## src/rtl/alu_mc.sv

```systemverilog
// Multi-cycle EX-stage ALU: single-cycle ops plus iterative
// signed mul/mulh and div/rem behind a start/busy/done handshake.
module alu_mc #(
    parameter int WIDTH    = 32,
    parameter int MUL_ITER = 1
) (
    input  logic             clk_i,
    input  logic             rst_i,
    input  logic             start_i,
    input  logic [WIDTH-1:0] data1_i,
    input  logic [WIDTH-1:0] data2_i,
    input  logic [3:0]       ALUCtrl_i,
    output logic             busy_o,
    output logic             done_o,
    output logic [WIDTH-1:0] data_o,
    output logic             div0_o
);

    localparam int SW = $clog2(WIDTH);
    localparam int CW = SW + 1;
    localparam logic [CW-1:0] LAST = CW'(WIDTH - 1);
    localparam logic [WIDTH-1:0] MIN_NEG = {1'b1, {(WIDTH-1){1'b0}}};

    localparam logic [3:0] OP_AND  = 4'b0000;
    localparam logic [3:0] OP_XOR  = 4'b0001;
    localparam logic [3:0] OP_SLL  = 4'b0010;
    localparam logic [3:0] OP_ADD  = 4'b0011;
    localparam logic [3:0] OP_SUB  = 4'b0100;
    localparam logic [3:0] OP_MUL  = 4'b0101;
    localparam logic [3:0] OP_ADDI = 4'b0110;
    localparam logic [3:0] OP_SRA  = 4'b0111;
    localparam logic [3:0] OP_LW   = 4'b1000;
    localparam logic [3:0] OP_SW   = 4'b1001;
    localparam logic [3:0] OP_SLLI = 4'b1010;
    localparam logic [3:0] OP_OR   = 4'b1011;
    localparam logic [3:0] OP_DIV  = 4'b1100;
    localparam logic [3:0] OP_REM  = 4'b1101;
    localparam logic [3:0] OP_MULH = 4'b1110;

    typedef enum logic [1:0] {
        IDLE,
        MUL,
        DIV
    } state_t;

    state_t             state, state_n;
    logic [CW-1:0]      cnt, cnt_n;
    logic [3:0]         op, op_n;
    logic               neg_q, neg_q_n;
    logic               neg_r, neg_r_n;
    logic [2*WIDTH-1:0] prod, prod_n;
    logic [WIDTH-1:0]   mcand, mcand_n;
    logic [WIDTH-1:0]   quo, quo_n;
    logic [WIDTH-1:0]   rem, rem_n;
    logic [WIDTH-1:0]   dvsr, dvsr_n;
    logic [WIDTH-1:0]   data, data_n;
    logic               done, done_n;
    logic               div0, div0_n;

    logic               sign_a, sign_b;
    logic [WIDTH-1:0]   mag_a, mag_b;
    logic [SW-1:0]      shamt;
    logic               b_zero, is_ovf, accept;
    logic [2*WIDTH-1:0] prod_c;
    logic [WIDTH-1:0]   alu_res;

    logic [WIDTH:0]     mul_sum;
    logic [2*WIDTH-1:0] mul_next, mul_fin;
    logic [WIDTH:0]     div_sh, div_diff;
    logic               div_ge;
    logic [WIDTH-1:0]   rem_next, quo_next;
    logic [WIDTH-1:0]   quo_fin, rem_fin;

    assign sign_a = data1_i[WIDTH-1];
    assign sign_b = data2_i[WIDTH-1];
    assign mag_a  = sign_a ? -data1_i : data1_i;
    assign mag_b  = sign_b ? -data2_i : data2_i;
    assign shamt  = data2_i[SW-1:0];
    assign b_zero = (data2_i == '0);
    assign is_ovf = (data1_i == MIN_NEG) && (&data2_i);
    assign accept = start_i && (state == IDLE);

    // Full-width signed product for the combinational multiplier option.
    assign prod_c = {{WIDTH{sign_a}}, data1_i} * {{WIDTH{sign_b}}, data2_i};

    // One shift-add step: add |A| into the upper half when the
    // multiplier LSB is set, then shift the whole product right.
    assign mul_sum  = {1'b0, prod[2*WIDTH-1:WIDTH]}
                    + (prod[0] ? {1'b0, mcand} : '0);
    assign mul_next = {mul_sum, prod[WIDTH-1:1]};
    assign mul_fin  = neg_q ? -mul_next : mul_next;

    // One restoring-division step on magnitudes.
    assign div_sh   = {rem, quo[WIDTH-1]};
    assign div_diff = div_sh - {1'b0, dvsr};
    assign div_ge   = ~div_diff[WIDTH];
    assign rem_next = div_ge ? div_diff[WIDTH-1:0] : div_sh[WIDTH-1:0];
    assign quo_next = {quo[WIDTH-2:0], div_ge};
    assign quo_fin  = neg_q ? -quo_next : quo_next;
    assign rem_fin  = neg_r ? -rem_next : rem_next;

    // Single-cycle result selection from the live operands.
    always_comb begin
        alu_res = '0;
        case (ALUCtrl_i)
            OP_AND:  alu_res = data1_i & data2_i;
            OP_XOR:  alu_res = data1_i ^ data2_i;
            OP_OR:   alu_res = data1_i | data2_i;
            OP_SLL,
            OP_SLLI: alu_res = data1_i << shamt;
            OP_SRA:  alu_res = $signed(data1_i) >>> shamt;
            OP_ADD,
            OP_ADDI,
            OP_LW,
            OP_SW:   alu_res = data1_i + data2_i;
            OP_SUB:  alu_res = data1_i - data2_i;
            OP_MUL:  alu_res = prod_c[WIDTH-1:0];
            OP_MULH: alu_res = prod_c[2*WIDTH-1:WIDTH];
            default: alu_res = '0;
        endcase
    end

    // Next-state and datapath updates for the IDLE/MUL/DIV machine.
    always_comb begin
        state_n = state;
        cnt_n   = cnt;
        op_n    = op;
        neg_q_n = neg_q;
        neg_r_n = neg_r;
        prod_n  = prod;
        mcand_n = mcand;
        quo_n   = quo;
        rem_n   = rem;
        dvsr_n  = dvsr;
        data_n  = data;
        done_n  = 1'b0;
        div0_n  = 1'b0;
        case (state)
            IDLE: begin
                if (accept) begin
                    op_n  = ALUCtrl_i;
                    cnt_n = '0;
                    if ((ALUCtrl_i == OP_MUL || ALUCtrl_i == OP_MULH)
                        && MUL_ITER != 0) begin
                        state_n = MUL;
                        prod_n  = {{WIDTH{1'b0}}, mag_b};
                        mcand_n = mag_a;
                        neg_q_n = sign_a ^ sign_b;
                    end else if (ALUCtrl_i == OP_DIV
                                 || ALUCtrl_i == OP_REM) begin
                        if (b_zero) begin
                            done_n = 1'b1;
                            div0_n = 1'b1;
                            data_n = (ALUCtrl_i == OP_DIV) ? '1 : data1_i;
                        end else if (is_ovf) begin
                            done_n = 1'b1;
                            data_n = (ALUCtrl_i == OP_DIV) ? data1_i : '0;
                        end else begin
                            state_n = DIV;
                            quo_n   = mag_a;
                            rem_n   = '0;
                            dvsr_n  = mag_b;
                            neg_q_n = sign_a ^ sign_b;
                            neg_r_n = sign_a;
                        end
                    end else begin
                        done_n = 1'b1;
                        data_n = alu_res;
                    end
                end
            end
            MUL: begin
                prod_n = mul_next;
                cnt_n  = cnt + 1'b1;
                if (cnt == LAST) begin
                    state_n = IDLE;
                    cnt_n   = '0;
                    done_n  = 1'b1;
                    data_n  = (op == OP_MULH)
                            ? mul_fin[2*WIDTH-1:WIDTH]
                            : mul_fin[WIDTH-1:0];
                end
            end
            DIV: begin
                quo_n = quo_next;
                rem_n = rem_next;
                cnt_n = cnt + 1'b1;
                if (cnt == LAST) begin
                    state_n = IDLE;
                    cnt_n   = '0;
                    done_n  = 1'b1;
                    data_n  = (op == OP_DIV) ? quo_fin : rem_fin;
                end
            end
            default: state_n = IDLE;
        endcase
    end

    // State register; reset aborts any operation and clears the result.
    always_ff @(posedge clk_i) begin
        if (rst_i) begin
            state <= IDLE;
            cnt   <= '0;
            op    <= '0;
            neg_q <= 1'b0;
            neg_r <= 1'b0;
            prod  <= '0;
            mcand <= '0;
            quo   <= '0;
            rem   <= '0;
            dvsr  <= '0;
            data  <= '0;
            done  <= 1'b0;
            div0  <= 1'b0;
        end else begin
            state <= state_n;
            cnt   <= cnt_n;
            op    <= op_n;
            neg_q <= neg_q_n;
            neg_r <= neg_r_n;
            prod  <= prod_n;
            mcand <= mcand_n;
            quo   <= quo_n;
            rem   <= rem_n;
            dvsr  <= dvsr_n;
            data  <= data_n;
            done  <= done_n;
            div0  <= div0_n;
        end
    end

    assign busy_o = (state != IDLE);
    assign done_o = done;
    assign data_o = data;
    assign div0_o = div0;

endmodule

```

## config.mk

```make
export PLATFORM = asap7
export DESIGN_NAME = alu_mc
export DESIGN_NICKNAME = d
export VERILOG_FILES = /design/src/rtl/alu_mc.sv
export SDC_FILE = /design/constraint.sdc
export NUM_CORES = 2
export LEC_CHECK = 0
export BUFFER_PORTS_ARGS = -buffer_cell BUFx2_ASAP7_75t_R
export CAP_MARGIN = 40
export CORE_UTILIZATION = 60
export CORNER = WC
export DETAILED_ROUTE_END_ITERATION = 8
export PLACE_DENSITY = 0.85
export SLEW_MARGIN = 25
export SYNTH_ARGS = -nofsm -noshare
export SYNTH_HDL_FRONTEND = slang
export SYNTH_SLANG_ARGS = --single-unit
```

## constraint.sdc

```tcl
# times in ps, capacitances in fF
create_clock -name clk_i -period 3200 [get_ports clk_i]
set_input_delay 640 -clock clk_i [delete_from_list [all_inputs] [get_ports clk_i]]
set_output_delay 640 -clock clk_i [all_outputs]
set_load 1 [all_outputs]
```

# After elaboration in Yosys (flattened, before gate mapping)
# Index checks and enable logic that the tools add are counted.
# word_totals
out_inout_bits	35
regBits	240
# op_classes
add_sub_neg	10
shifts	2
multipliers	1
eq_ne	35
muxes	57
n_bitwise	11
reduce_logical	27
# op_table
operator	n
$mux 32	27
$pmux 32 s9	1
$mux 64	3
$neg 32->32	4
$pmux 32 s2	2
$pmux 64 s2	1
$pmux 32 s3	1
$mul 32x32->64	1
$neg 64->64	1
$eq 4x4->1 const B	9
$add 32x32->33	1
$sub 33x32->33	1
$add 32x32->32	1
$and 32x32->32	1
$eq 32x32->1 const B	1
$logic_not 32->1	1
$or 32x32->32	1
$reduce_and 32->1	1
$shl 32x5->32	1
$sshr 32x5->32	1
$sub 32x32->32	1
$xor 32x32->32	1
$reduce_and 6->1	3
$eq 4x3->1 const B	4
other kinds (31)	74

# Longest topological paths before layout
# logic_depth
depth_word	8
ltp_mapped	38
mapped_depth_nobuf	31

# Worst setup path after synthesis
# Ideal clock, no wire load.
# synth_path
path_type	input-to-reg
startpoint	in data1_i[31]
endpoint	reg data[27], in the netlist data_o[27]
arrival_time_ps	2494.6
stages	34
setup_ps	8.5
n_path_buf	7
slack_ps	696.9
path_cell_list	BUFx2 -> BUFx2 -> BUFx2 -> BUFx2 -> BUFx2 -> BUFx2 -> NAND2x1 -> FAx1 -> INVx1 -> FAx1 -> XNOR2x2 -> XNOR2x2 -> FAx1 -> INVx1 -> FAx1 -> INVx1 -> FAx1 -> INVx1 -> FAx1 -> OR2x2 -> MAJx2 -> OAI21x1 -> AO21x1 -> AO21x1 -> NAND2x1 -> OA211x2 -> AND3x1 -> OA21x2 -> OR4x1 -> AO221x1 -> AO21x1 -> OR4x1 -> OA211x2 -> BUFx2
# synth_via
elab_chain_len	6
elab_cells_between_ends	12
# synth_rtl
element	line	rtl
from (decl)	10	input logic [WIDTH-1:0] data1_i,
$mul 32x32->64, or another cell as far along	84	assign prod_c = {{WIDTH{sign_a}}, data1_i} * {{WIDTH{sign_b}}, data2_i};
$pmux 32 s9	105	case (ALUCtrl_i)
$mux 32	149	end else if (ALUCtrl_i == OP_DIV
$mux 32	143	if ((ALUCtrl_i == OP_MUL || ALUCtrl_i == OP_MULH)
$mux 32	140	if (accept) begin
$pmux 32 s3	138	case (state)
to (signal assigned)	226	data <= data_n;
to (decl)	56	logic [WIDTH-1:0] data, data_n;
# Several ways; a longest one is shown, not always the timed one. The select of a mux whose other input is x is not followed.
# A chain may end at the register's enable or synchronous reset.

# Worst setup path after layout
# layout_path
startpoint	in data2_i[8]
endpoint	reg data[27], in the netlist data_o[27]
# layout_via
elab_chain_len	6
elab_cells_between_ends	14
# layout_rtl
element	line	rtl
from (decl)	11	input logic [WIDTH-1:0] data2_i,
$mul 32x32->64, or another cell as far along	84	
$pmux 32 s9 or $mux 32 (tied branches)	105, 151	
$mux 32	149	
$mux 32	143	
$mux 32	140	
$pmux 32 s3	138	
# Several ways; a longest one is shown, not always the timed one. The select of a mux whose other input is x is not followed.

==> results by group <==
Die
  – DIE HEIGHT: 41.6 µm
  – Site row count: 146
  – Die ar.: approximately 1700 µm²
  – Initial Util: 0.603
  – Num ports: 106
  – CORE AREA: between 1500 and 2000 µm²
  – Die width: approximately 42 µm

Yosys
  – Synth top cells by count: INVx1, AND2x2, FAx1
  – Simple-gate portion of the synthesized area: 0.239
  – Adder-Cell Fraction of Synth Area: 0.240
  – Avg Synthesized Cell Area: 0.107 µm²
  – Syn. warnings: 1
  – Top cell type by total area after synthesis: FAx1
  – Area fraction in compound gates after synthesis: 0.183
  – Asr flop ratio synth: 0
  – Main combinational cell family by area after synthesis: adder cells
  – Top-count cell post-synth: INVx1
  – Post-synthesis xor/xnor area fraction: 0.119
  – Unique masters post-synth: 47
  – Register area share after synthesis: 0.0745
  – Largest cells by area after synthesis: FAx1, AND2x2, INVx1
  – Yosys top cell area share: 0.213
  – Primary FF master, synth: DFFHQNx1
  – Synthesized flop and latch total: 240
  – Syn nets: a little under 10000
  – Netlist Area Pre-Place: roughly 940 µm²
  – Syn Inst Count: ~8800

Worst setup path
  – Most frequent CP cell: FAx1
  – CP arrival: around 2500 ps
  – Cells on worst reg2reg path: 23
  – R2R setup slack: about 1700 ps
  – CP required: around 3300 ps
  – End of the worst register-to-register path: data_o[31]
  – Crit Path Category: in2reg
  – RR Startpoint: prod[0]
  – Critical path's slowest cell: FAx1
  – Crit-path max FO: 23
  – Critical path endpoint category: register
  – CP startpoint kind: input pin
  – Slowest Stage Delay on Critical Path: between 100 and 150 ps
  – Critical path endpoint: data_o[27]
  – Worst Setup SP: data2_i[8]

Clock tree
  – Skew-Pair Late Insertion Delay: around 130 ps
  – Post-cts gate resize count: 0
  – Clk root buf: BUFx8
  – Clk buf depth: 3
  – CTS tree: built
  – Num CTS Buffers: 15
  – Cts hold-fix bufs: 0
  – Num Clock Sinks: 240
  – H-tree levels: 1
  – Worst-path clk slew: approximately 25 ps
  – Postcts setup bufs: 0

Timing
  – Worst-Margin Slew: 264 ps
  – Hold_ws: between 90 and 100 ps
  – Setup TNS: 0 ps
  – Final Hold Vio Count: 0
  – Max-slew headroom: 0.174
  – Final Critical Period: between 2000 and 2500 ps
  – Setup Skew: approximately 14 ps
  – Crit share post-route: 0.731
  – Peak Freq: around 0.43 GHz
  – Final Max Slew Viols: 0
  – Final setup fails: 0
  – RSZ-0062 raised after global routing: false

Final layout
  – Diode count: 0
  – Final-stage net count: ~9500
  – # fillers: between 7000 and 8000
  – Share of layout cells above drive strength 1: 0.377
  – Layout overhead on the synthesized area: -0.599%

GRT
  – Overall Global Routing Usage: 0.172
  – Gr ovfl total: 0
  – Largest net degree at the start of global routing: 107
  – Vias in the first global route: just under 70000
  – First-pass GRT wire length: 37.4 mm

Drt
  – TritonRoute pass-1 iters: 7
  – Drt total wl: approximately 25 mm
  – Wire length on M4: between 4 and 5 mm
  – Vias: roughly 72000
  – WL per Instance: ~2.8 µm
  – Drt initial violations: 2148
  – Final ANT Viol Nets: 0
  – DRC: 0
  – M2 WL: between 6 and 7 mm
  – DR WL M3: 12.3 mm
  – Vias/cell: 8.22

Run status
  – Status: complete, no violations

Placed design
  – IO buf count: around 110
  – Final HPWL DP: 20.2 mm
  – GP Congestion: ~0.74

Hold path
  – Hold Crit Class: reg2reg

Run
  – Max cap viols: 0
critical path: cells and delay by family:
kind / cells / cell delay, ps
buf+inv: 7 / 379
xor+xnor: 2 / 114
fa+ha+maj: 7 / 615
simple gates: 7 / 314
compound gates: 9 / 371
sequential cells by signal (all words and copies together), names as in the netlist, 2 cells and up:
signal and flops:
rem 32, op 4, state 2, data_o 32, quo 32, dvsr 32
cnt 6, mcand 32, prod 64
layer usage:
metal	GRT usage	part of all wire	vias to the layer above
M7	0.00431	0.0030	-
M2	0.353	0.25	39583
M3	0.356	0.49	7656
M4	0.0746	0.20	956
M5	0.0521	0.054	74
M1	-	-	24173
M6	0.00321	0.0042	14
per-stage QoR:
stage	util	instances	worst slack [ps]	cell area, µm²
2_1_floorplan	-	8816	697	940
3_5_place_dp	0.592	8762	774	922
5_1_grt	0.600	8819	820	934
4_1_cts	0.596	8788	896	928
6_report	0.600	8819	860	934
3_3_place_gp	0.591	8752	819	920
area by class of cell:
| cell class | instances | area (µm²) | area share |
|---|---|---|---|
| clock buffers | 21 | 5.25 | 0.00562 |
| clock inverters | 5 | 0.773 | 0.000827 |
| inverters | 2023 | 88.6 | 0.0948 |
| multi-input cells | 5905 | 734 | 0.786 |
| flip-flops and latches | 240 | 70.1 | 0.0750 |
| well taps | 366 | 10.7 | 0.0114 |
| repair buffers | 259 | 24.9 | 0.0267 |
how the worst min path moves through the flow:
stage                     depth (start not counted)  slack, ps      end    start
final                                             1         90  quo[28]  quo[28]
after floorplan                                   1         82  quo[30]  quo[30]
after CTS                                         1         91  quo[28]  quo[28]
after global routing                              1         96  quo[29]  quo[29]
after detailed placement                          1         91  quo[28]  quo[28]
after global placement                            1         89  quo[28]  quo[28]
cell families after synthesis:
group,Yosys count
adders and majority gates,1173
DFF,240
AOI/OAI and AO/OA,1516
xor gates and xnor gates,699
and+or+nand+nor,2517
buffers and inverters,2671
cells in the final DEF (no fill, tap or decap), types with 12 or more instances in the layout:
| cell | count |
|---|---|
| AO221x1 | 118 |
| AO21x1 | 458 |
| BUFx10 | 19 |
| OAI21x1 | 85 |
| BUFx6f | 13 |
| OAI22x1 | 39 |
| AND5x1 | 16 |
| BUFx5 | 12 |
| DFFHQNx1 | 237 |
| XOR2x2 | 183 |
| NOR2x1 | 228 |
| OR4x1 | 27 |
| AND3x1 | 179 |
| OA211x2 | 228 |
| AOI21x1 | 83 |
| AO32x1 | 30 |
| BUFx2 | 189 |
| XNOR2x2 | 515 |
| AOI211x1 | 50 |
| NAND2x1 | 414 |
| BUFx3 | 18 |
| OR2x2 | 173 |
| OR3x1 | 182 |
| OA21x2 | 333 |
| BUFx16f | 18 |
| FAx1 | 980 |
| INVx1 | 2018 |
| AND2x2 | 1205 |
| NAND3x1 | 15 |
| AO22x1 | 17 |
| AND4x1 | 55 |
| MAJx2 | 193 |
| OA22x2 | 12 |
| OA31x2 | 20 |
Power is not shown: default switching activity piles up to over one toggle a cycle in this logic, so the estimate is an artifact.
